### config.mk
export PLATFORM = ihp-sg13g2
export DESIGN_NAME = execute_bru_redirect
export DESIGN_NICKNAME = d
export VERILOG_FILES = /design/src/rtl/execute_bru_pkg.sv /design/src/rtl/execute_bru_sat_cnt.sv /design/src/rtl/execute_bru_redirect.sv
export SDC_FILE = /design/constraint.sdc
export NUM_CORES = 1
export LEC_CHECK = 0
export BUFFER_PORTS_ARGS = -buffer_cell sg13g2_buf_2
export CORE_ASPECT_RATIO = 2
export CORE_UTILIZATION = 50
export DETAILED_ROUTE_END_ITERATION = 10
export MAX_ROUTING_LAYER = Metal4
export PLACE_DENSITY_LB_ADDON = 0.25
export SKIP_CTS_REPAIR_TIMING = 1
export SYNTH_ARGS = -nofsm -noshare
export SYNTH_HDL_FRONTEND = slang
export SYNTH_SLANG_ARGS = --single-unit
### constraint.sdc
create_clock -name clk -period 2.6 [get_ports clk]
set_clock_uncertainty 0.1 [all_clocks]
set_input_delay 0.13 -clock clk [delete_from_list [all_inputs] [get_ports clk]]
set_output_delay 0.13 -clock clk [all_outputs]
set_load 0.01 [all_outputs]
### src/rtl/execute_bru_pkg.sv
// Shared types and constants for the BRU redirect path (state encoding, widths, fallthrough offsets).
package execute_bru_pkg;

  localparam int unsigned BID_W = 4;
  localparam int unsigned PC_W  = 32;

  localparam logic [PC_W-1:0] FT_OFS_DS  = 32'd8;
  localparam logic [PC_W-1:0] FT_OFS_NDS = 32'd4;

  typedef enum logic [1:0] {
    IDLE  = 2'd0,
    REQ   = 2'd1,
    DRAIN = 2'd2
  } state_e;

endpackage

### src/rtl/execute_bru_sat_cnt.sv
// 16-bit event counter that sticks at all-ones instead of wrapping.
module execute_bru_sat_cnt (
  input  logic        clk,
  input  logic        rst_n,
  input  logic        i_inc,
  output logic [15:0] o_cnt
);

  logic [15:0] cnt_q;
  logic [15:0] cnt_d;

  always_comb begin
    cnt_d = cnt_q;
    if (i_inc && (cnt_q != 16'hFFFF)) begin
      cnt_d = cnt_q + 16'd1;
    end
  end

  always_ff @(posedge clk or negedge rst_n) begin
    if (!rst_n) begin
      cnt_q <= 16'd0;
    end else begin
      cnt_q <= cnt_d;
    end
  end

  assign o_cnt = cnt_q;

endmodule

### src/rtl/execute_bru_redirect.sv
// Turns a BRT misprediction override into a flush pulse plus a held redirect request to fetch.
// Optional override/drop statistics counters are built when EXECUTE_BRU_REDIRECT_STAT_EN is defined.
module execute_bru_redirect
  import execute_bru_pkg::*;
#(
  parameter int unsigned FLUSH_CYCLES = 2,
  parameter bit          DELAY_SLOT   = 1'b1
) (
  input  logic             clk,
  input  logic             resetn,
  input  logic             i_bco_valid,
  input  logic             i_bco_cooldown,
  input  logic [BID_W-1:0] i_bc_bid,
  input  logic [PC_W-1:0]  i_bc_pc,
  input  logic             i_bc_taken,
  input  logic [PC_W-1:0]  i_bc_target,
  output logic             o_flush,
  output logic             o_redirect_valid,
  input  logic             i_redirect_ready,
  output logic [PC_W-1:0]  o_redirect_pc,
  output logic [BID_W-1:0] o_redirect_bid,
`ifdef EXECUTE_BRU_REDIRECT_STAT_EN
  output logic [15:0]      o_stat_override,
  output logic [15:0]      o_stat_drop,
`endif
  output logic             o_issue_stall
);

  localparam int unsigned CNT_W = (FLUSH_CYCLES > 1) ? $clog2(FLUSH_CYCLES) : 1;
  localparam logic [PC_W-1:0] FT_OFS = DELAY_SLOT ? FT_OFS_DS : FT_OFS_NDS;

  state_e             state_q, state_d;
  logic [CNT_W-1:0]   cnt_q, cnt_d;
  logic [PC_W-1:0]    pc_q, pc_d;
  logic [BID_W-1:0]   bid_q, bid_d;
  logic               flush_q, flush_d;
  logic               valid_q, valid_d;

  // Next-state and registered-output computation
  always_comb begin
    state_d = state_q;
    cnt_d   = cnt_q;
    pc_d    = pc_q;
    bid_d   = bid_q;
    flush_d = 1'b0;
    valid_d = valid_q;
    case (state_q)
      IDLE: begin
        if (i_bco_valid) begin
          pc_d    = i_bc_taken ? i_bc_target : (i_bc_pc + FT_OFS);
          bid_d   = i_bc_bid;
          flush_d = 1'b1;
          valid_d = 1'b1;
          state_d = REQ;
        end
      end
      REQ: begin
        if (valid_q && i_redirect_ready) begin
          valid_d = 1'b0;
          if (FLUSH_CYCLES > 0) begin
            state_d = DRAIN;
            cnt_d   = CNT_W'(FLUSH_CYCLES - 1);
          end else begin
            state_d = IDLE;
          end
        end
      end
      DRAIN: begin
        if (cnt_q == '0) begin
          state_d = IDLE;
        end else begin
          cnt_d = cnt_q - CNT_W'(1);
        end
      end
      default: begin
        state_d = IDLE;
        valid_d = 1'b0;
      end
    endcase
  end

  always_ff @(posedge clk or negedge resetn) begin
    if (!resetn) begin
      state_q <= IDLE;
      cnt_q   <= '0;
      pc_q    <= '0;
      bid_q   <= '0;
      flush_q <= 1'b0;
      valid_q <= 1'b0;
    end else begin
      state_q <= state_d;
      cnt_q   <= cnt_d;
      pc_q    <= pc_d;
      bid_q   <= bid_d;
      flush_q <= flush_d;
      valid_q <= valid_d;
    end
  end

  assign o_flush          = flush_q;
  assign o_redirect_valid = valid_q;
  assign o_redirect_pc    = pc_q;
  assign o_redirect_bid   = bid_q;
  assign o_issue_stall    = (state_q != IDLE) | i_bco_cooldown;

`ifdef EXECUTE_BRU_REDIRECT_STAT_EN
  // Overrides outside IDLE belong to already-flushed younger branches
  logic ovr_acc_c;
  logic ovr_drop_c;
  assign ovr_acc_c  = i_bco_valid & (state_q == IDLE);
  assign ovr_drop_c = i_bco_valid & (state_q != IDLE);

  execute_bru_sat_cnt u_stat_override (
    .clk   (clk),
    .rst_n (resetn),
    .i_inc (ovr_acc_c),
    .o_cnt (o_stat_override)
  );

  execute_bru_sat_cnt u_stat_drop (
    .clk   (clk),
    .rst_n (resetn),
    .i_inc (ovr_drop_c),
    .o_cnt (o_stat_drop)
  );
`endif

endmodule
==> results of run 1 <==
[cells in the mapped netlist]
cell | instances | area, µm²
o21ai_1 | 50 | 454
dfrbpq_1 | 41 | 2010
nand2_1 | 26 | 189
a21oi_1 | 20 | 181
xor2_1 | 20 | 290
a21o_1 | 14 | 178
nor2_1 | 13 | 94.3
buf_1 | 12 | 87.1
nand3_1 | 11 | 99.8
nand4_1 | 8 | 87.1
and3_1 | 7 | 88.9
mux2_1 | 7 | 127
and2_1 | 5 | 45.4
inv_1 | 5 | 27.2
xnor2_1 | 5 | 72.6
nor2b_1 | 4 | 36.3
and4_1 | 3 | 43.5
nand2b_1 | 2 | 18.1
nor3_2 | 2 | 32.7
a22oi_1 | 1 | 10.8
buf_2 | 1 | 9.07
inv_2 | 1 | 7.26
nor4_1 | 1 | 10.9
[cell type report]
type	instances	area, µm²
Sequential cell	41	2010
Clock inverter	7	38.1
Fill cell	421	2460
Inverter	6	34.5
Multi-Input combinational cell	199	2060
Clock buffer	9	131
Timing Repair Buffer	143	1300
[cell families (layout without fill, tap and decap cells)]
logic type | count (synthesis) | in the layout | share of synthesized area
buffers and inverters | 19 | 165 | 0.0311
AND/OR/NAND/NOR | 82 | 82 | 0.178
multiplexers | 7 | 7 | 0.0303
flip-flops | 41 | 41 | 0.478
XOR/XNOR | 25 | 25 | 0.0864
AO/OA/AOI/OAI | 85 | 85 | 0.196
[flip-flops by register name, summed over array words and instances, names as in the netlist]
register,flops
o_redirect_valid,1
o_redirect_bid,4
state_q,2
o_redirect_pc,32
cnt_q,1
o_flush,1
[worst max path at each step]
stage	depth (start not counted)	from	endpoint	slack, ns
global route	8	state_q[0]	o_redirect_pc[23]	1.06
detailed placement	8	i_bc_pc[4]	o_redirect_pc[26]	0.97
floorplan	6	i_bc_pc[6]	o_redirect_pc[17]	1.38
CTS	8	state_q[0]	o_redirect_pc[24]	1.19
finish	8	i_bc_pc[4]	o_redirect_pc[27]	1.19
global placement	8	i_bc_pc[5]	o_redirect_pc[26]	1.03
[power by group through the flow]
stage               Combinational [mW]  Sequential (mW)  Clock [mW]
floorplan                        0.296             1.41           0
global placement                 0.696             1.38           0
detailed placement               0.712             1.38           0
CTS                              0.714             1.37       0.286
global route                     0.786             1.40       0.310
finish                           0.707             1.37       0.281
[per-layer routing]
layer   track usage  wire length, µm
Metal2        0.258             6350
Metal3        0.111             3790
Metal4      0.00643              590
Metal5            -                0
[critical path, stage by stage]
cell and delay, ns:
buf_2 0.08, nand4_1 0.25, nor3_2 0.22, buf_1 0.19
buf_1 0.18, nand4_1 0.16, xor2_1 0.12, o21ai_1 0.08
==> results.yml, run 1 <==
route:
  ant_nets: 0
  drc: 0
  drt_pass1_iterations: 4
  viasPerCell: 5.77
  vias: 2337
  wire_per_inst_um: 26.5
  finalWirelength_um: 10700
  drtIter0Drc: 159
cells_and_area:
  area_growth_syn_to_layout_pct: 32.6
  fin_util: 0.694
  final_common_cell: "buf_2"
  final_cells: 405
  design_area_um2: 5570
  final_cell_mix: "112 x buf_2, 50 x o21ai_1, 41 x dfrbpq_1"
  fin_nets: 474
  layout-drive-gt1-share: 0.306
  n_antenna_cell: 0
synth:
  synth_cell_types: 23
  synthCells: 259
  ys_ff_latch: 41
  yosysWarnings: 1
  synth_nets: 333
  syn_area_um2: 4200
  yosysSeqAreaShare: 0.478
  avgSynthCellArea_um2: 16.2
global_routing:
  grt_pass1_wl_um: 15500
  grt_pass1_vias: 2261
  grt_use_total: 0.124
  overflow: 0
  grt_max_degree: 9
  antenna_found_initial: 0
power_and_ir_drop:
  power.share.switching: 0.266
  ir_drop_mv: 4.55
  power_density_nw_per_um2: 424
  p_seq_frac: 0.581
  net-switching-power_uw: 626
  p_int_mw: 1.73
  pwr-share-clk: 0.119
  p_comb_frac: 0.300
  leakage_nw: 181
  fin_total_pwr_mw: 2.36
timing:
  rsz0062_at_grt: "no"
  min_period_ns: 1.41
  fin_setup_tns_ns: 0
  drv_fanout: 0
  min_period_over_period: 0.542
  finalSetupViolCount: 0
  timing.final.ws_setup_ns: 1.19
  worst_pin_slew_ns: 0.419
  fmax_mhz: 710
  hold_ws_ns: 0.0188
  drv_slew: 0
  max_slew_margin: 0.833
  hold_viol: 0
critical_path:
  cp.arrival_ns: 1.41
  r2r_slack_ns: 1.19
  ff2ff_path_depth: 8
  reg2reg_to: "o_redirect_pc[23]"
  crit_required_ns: 2.60
  cp-start-kind: "primary input"
  criticalPathCategory: "in2reg"
  critPathCaptureType: "flop"
  reg2reg_from: "state_q[0]"
  critPathMaxFanout: 8
floorplan:
  coreArea_um2: 8020
  taps: 0
  rows: 33
  ioPinCount: 113
  die_x_um: 99.8
  die_h_um: 165
  die_area_um2: 16400
  initial_core_util: 0.523
clock_network:
  clockBufferDepth: 2
  htreeDepth: 3
  cts_buffers: 9
  clock_sinks: 41
  clk_pin_slew_ns: 0.04
  clock_latency_ns: 0.23
  cts-root-buf: "buf_4"
  cts_tree: "built"
flow_run:
  maxCapViolations: 0
min_path:
  hold_class: "in2reg"
  hold_end: "o_redirect_pc[6]"
  holdPathStages: 3
  hold_path_startpoint: "i_bc_target[6]"
run_status:
  status: "finished clean"
placed_design:
  dp_hpwl_um: 8920
  pre_cts_ws_ns: 0.966
  place_congestion: 0.656
  post_dp_cell_area_um2: 5300
  placed_cells: 383
  port_buffers: 112
Note: power is estimated with default switching activity, not from simulation.
==> run 2, diff against run 1 <==
- CORE_UTILIZATION: 50 -> 49
- clock period: 2.6 -> 1.4 ns (I/O delays scaled with it)
==> run 2 against run 1 <==
Net effect: combinational power rose by 100%; worst setup slack got worse by 1.1 ns; count of clock-buffer cells in the layout stayed put; hold slack worse by 0.0092 ns; via count grew 11%; critical path depth down 1; first-iteration DRC count is 15% higher; critical endpoint is now o_redirect_pc[31]; largest cell class unchanged.
==> results.yml, run 2 (synthesis gave the netlist of run 1 again) <==
run_status:
  status: "finished clean"
route:
  ant_nets: 0
  drtIter0Drc: 183
  wire_per_inst_um: 25.7
  drc: 0
  viasPerCell: 5.70
  finalWirelength_um: 11700
  drt_pass1_iterations: 4
  vias: 2586
clock_network:
  cts-root-buf: "buf_4"
  cts_tree: "built"
  cts_buffers: 9
  clock_latency_ns: 0.22
  htreeDepth: 3
  clk_pin_slew_ns: 0.05
  clock_sinks: 41
  clockBufferDepth: 2
cells_and_area:
  final_common_cell: "buf_2"
  area_growth_syn_to_layout_pct: 50.0
  final_cells: 454
  regArea_um2: 2010
  layout-drive-gt1-share: 0.280
  multiInputGateArea_um2: 2060
  fin_nets: 523
  nFillCells: 377
  n_antenna_cell: 0
  largest_reg_flops: 32
  final_cell_mix: "114 x buf_2, 50 x o21ai_1, 45 x dlygate4sd3_1"
floorplan:
  initial_core_util: 0.504
  die_area_um2: 16700
  die_x_um: 100
  ioPinCount: 113
  rows: 34
  taps: 0
  coreArea_um2: 8330
  die_h_um: 166
timing:
  min_period_ns: 1.30
  drv_fanout: 0
  finalSetupViolCount: 0
  rsz0062_at_grt: "no"
  fin_setup_tns_ns: 0
  max_slew_margin: 0.903
  min_period_over_period: 0.932
  fmax_mhz: 767
  drv_slew: 0
  hold_viol: 0
  worst_pin_slew_ns: 0.244
critical_path:
  cp-start-kind: "primary input"
  criticalPathCategory: "in2reg"
  crit_required_ns: 1.40
  critPathMaxFanout: 3
  ff2ff_path_depth: 8
  critPathCaptureType: "flop"
  cp.arrival_ns: 1.30
global_routing:
  grt_pass1_wl_um: 15900
  grt_max_degree: 9
  grt_pass1_vias: 2230
  grt_use_total: 0.124
  antenna_found_initial: 0
  overflow: 0
power_and_ir_drop:
  ir_drop_mv: 10.9
  power_density_nw_per_um2: 711
  leakage_nw: 177
placed_design:
  place_congestion: 0.705
  dp_hpwl_um: 9090
  port_buffers: 112
  placed_cells: 393
min_path:
  holdPathStages: 3
  hold_class: "in2reg"
flow_run:
  maxCapViolations: 0
==> run 2: worst paths after layout <==
kind / startpoint / to / slack, ns
worst max register to register: state_q[0] / o_redirect_pc[2] / 0.12
max in group asynchronous: resetn / o_redirect_pc[1] / 0.45
worst min-delay path: i_bc_pc[17] / o_redirect_pc[17] / 0.01
worst max-delay path: i_bc_pc[25] / o_redirect_pc[31] / 0.1
worst min register to register: o_redirect_pc[5] / o_redirect_pc[5] / 0.18
min in group asynchronous: resetn / o_redirect_pc[22] / 0.37
==> run 2: layout make-up <==
| class | instances | share of cell area |
|---|---|---|
| multi-input combinational | 199 | 0.327 |
| timing repair buffer | 192 | 0.322 |
| sequential | 41 | 0.319 |
| clock buffer | 9 | 0.0207 |
| clock inverter | 7 | 0.00605 |
| inverter | 6 | 0.00548 |
==> run 2: worst max-delay path: stages <==
cell and delay, ns:
dlygate4sd3_1 0.34, buf_2 0.09, and2_1 0.11, and4_1 0.20
nand4_1 0.23, mux2_1 0.19, o21ai_1 0.08
==> run 2: routing by layer <==
layer | track usage | vias to the layer above | wire length (µm)
Metal1 | - | 1329 | -
Metal2 | 0.263 | 1144 | 6950
Metal3 | 0.111 | 113 | 4040
Metal4 | 0 | 0 | 702
Metal5 | - | - | 0
==> run 2: report_power, final <==
| part | switching, mW | internal [mW] |
|---|---|---|
| Combinational | 0.713 | 0.706 |
| Sequential | 0.193 | 2.34 |
| Clock | 0.275 | 0.251 |
| Total | 1.18 | 3.29 |
==> run 2: stage by stage <==
step	hold slack, ns	util	setup slack [ns]	area [µm²]	total power, mW
after floorplan	0.0670	-	0.210	4200	3.17
after global placement	0.159	0.647	0.0904	5390	3.85
after detailed placement	0.161	0.647	0.0549	5390	3.90
after CTS	-0.0797	0.668	0.138	5560	4.43
after global routing	0.00223	0.756	0.0298	6300	4.72
final	0.00958	0.756	0.0955	6300	4.47
==> run 3, diff against run 2 <==
- REMOVE_ABC_BUFFERS: unset -> 1
==> run 3 against run 2 <==
Net effect: sequential power is essentially flat; fmax shrank 3.1%; power grew 0.46%; critical path depth grew 1; hold slack lost 0.016 ns; final cell count shrank 1.1%; first-iteration DRC count shrank 0.55%; critical endpoint is now o_redirect_pc[27]; flip-flop and latch count is the same; combinational power is essentially flat; the run now ends with hold timing unresolved; cell area shrank 0.89%; die area is the same.
==> results.yml, run 3 (synthesis gave the netlist of run 1 again) <==
route:
  dr_wl_metal4_um: 393
  wire_per_inst_um: 25.3
  drc: 0
  finalWirelength_um: 11300
  dr_wl_metal3_um: 3960
  vias: 2533
  wl_metal2_um: 6990
  drtIter0Drc: 182
  ant_nets: 0
  drt_pass1_iterations: 4
  top_layer: "Metal4"
  viasPerCell: 5.64
floorplan:
  die_x_um: 100
  rows: 34
  coreArea_um2: 8330
  initial_core_util: 0.504
  die_area_um2: 16700
  ioPinCount: 113
  die_h_um: 166
  taps: 0
power_and_ir_drop:
  net-switching-power_mw: 1.19
  leakage_nw: 178
  p_seq_frac: 0.566
  p_int_mw: 3.30
  power.share.switching: 0.265
  p_comb_frac: 0.317
  pwr-share-clk: 0.116
  ir_drop_mv: 8.18
  power_density_nw_per_um2: 720
cells_and_area:
  n_antenna_cell: 0
  nFillCells: 385
  final_cells: 449
  final_cell_mix: "118 x buf_2, 50 x o21ai_1, 42 x dlygate4sd3_1"
  layout-drive-gt1-share: 0.292
  final_common_cell: "buf_2"
  fin_nets: 518
  fin_util: 0.749
  largest_reg_flops: 32
  area_growth_syn_to_layout_pct: 48.6
min_path:
  hold_class: "in2reg"
  holdPathStages: 4
  hold_path_startpoint: "i_bc_target[13]"
  hold_end: "o_redirect_pc[13]"
timing:
  max_slew_margin: 0.877
  rsz0062_at_grt: "no"
  drv_slew: 0
  min_period_ns: 1.35
  fmax_mhz: 743
  hold_viol: 1
  finalSetupViolCount: 0
  min_period_over_period: 0.962
  drv_fanout: 0
  hold_ws_ns: -0.00631
  worst_pin_slew_ns: 0.308
global_routing:
  grt_use_total: 0.120
  antenna_found_initial: 0
  grt_pass1_vias: 2281
  grt_pass1_wl_um: 15600
  grt_max_degree: 9
  overflow: 0
clock_network:
  cts-root-buf: "buf_4"
  clk_pin_slew_ns: 0.05
  htreeDepth: 3
  cts_tree: "built"
  clock_latency_ns: 0.23
  cts_buffers: 9
  clockBufferDepth: 2
  clock_sinks: 41
run_status:
  status: "complete, but fails checks"
  violations: "hold timing"
critical_path:
  path_buf_inv: 3
  crit_family: "buffers and inverters"
  reg2reg_from: "state_q[0]"
  cp-start-kind: "primary input"
  critPathCaptureType: "flop"
  crit_chain: "dlygate4sd3_1, buf_2, nand3_1, nor3_2, buf_1, nand4_1, xor2_1, o21ai_1"
  r2r_slack_ns: 0.13
  critPathMaxFanout: 6
  criticalPathCategory: "in2reg"
  crit_start: "i_bc_pc[13]"
  ff2ff_path_depth: 7
  reg2reg_to: "o_redirect_pc[3]"
  crit_required_ns: 1.40
  cp_slowest_cell: "dlygate4sd3_1"
  worst_path_largest_cell_delay_ns: 0.35
  cp.arrival_ns: 1.35
placed_design:
  placed_cells: 391
  dp_hpwl_um: 8810
  place_congestion: 0.647
  port_buffers: 112
flow_run:
  maxCapViolations: 0
run 3: changes by cell type in the layout (fill, tap and decap cells not counted), sizes merged:
cell         change
dlygate4sd3      -3
buf              -2
run 3: cell type report:
type                            instances  area (µm²)  share of cell area
Clock inverter                          7        38.1             0.00611
Multi-Input combinational cell        199        2060               0.330
Clock buffer                            9         131              0.0209
Inverter                                6        34.5             0.00552
Timing Repair Buffer                  187        1970               0.315
Sequential cell                        41        2010               0.322
run 3: how the worst max path moves through the flow:
stage | end | slack, ns | depth (start not counted)
floorplan | o_redirect_pc[12] | -0.69 | 5
global placement | o_redirect_pc[26] | 0.08 | 8
detailed placement | o_redirect_pc[27] | 0.04 | 8
CTS | o_redirect_pc[3] | 0.16 | 7
global route | o_redirect_pc[20] | 0.02 | 8
finish | o_redirect_pc[27] | 0.05 | 8
run 3: worst register-to-register path: cells and delay by family, from the launching register on:
kind / cells / stage delay [ns]
flip-flops: 1 / 0.26
AND/OR/NAND/NOR: 3 / 0.24
buffers and inverters: 3 / 0.49
AO/OA/AOI/OAI: 1 / 0.05
run 3: stage by stage:
stage,instance area [µm²],TNS (ns),setup slack [ns],power (mW)
finish,6240,0,0.0537,4.49
global route,6240,0,0.0160,4.73
CTS,5550,0,0.156,4.41
detailed placement,5390,0,0.0437,3.89
global placement,5390,0,0.0789,3.85
floorplan,4100,-15.64,-0.685,3.15
run 3: per-layer routing:
layer	track usage	vias to the layer above
Metal1	-	1318
Metal2	0.255	1134
Metal3	0.107	81
Metal4	0	0
Metal5	-	-
run 3: power groups by stage:
stage          registers (mW)  clock network (mW)  logic (mW)
6_report                 2.55               0.524        1.43
3_3_place_gp             2.54                   0        1.31
4_1_cts                  2.54               0.538        1.33
3_5_place_dp             2.56                   0        1.33
2_1_floorplan            2.62                   0       0.526
5_1_grt                  2.59               0.580        1.57
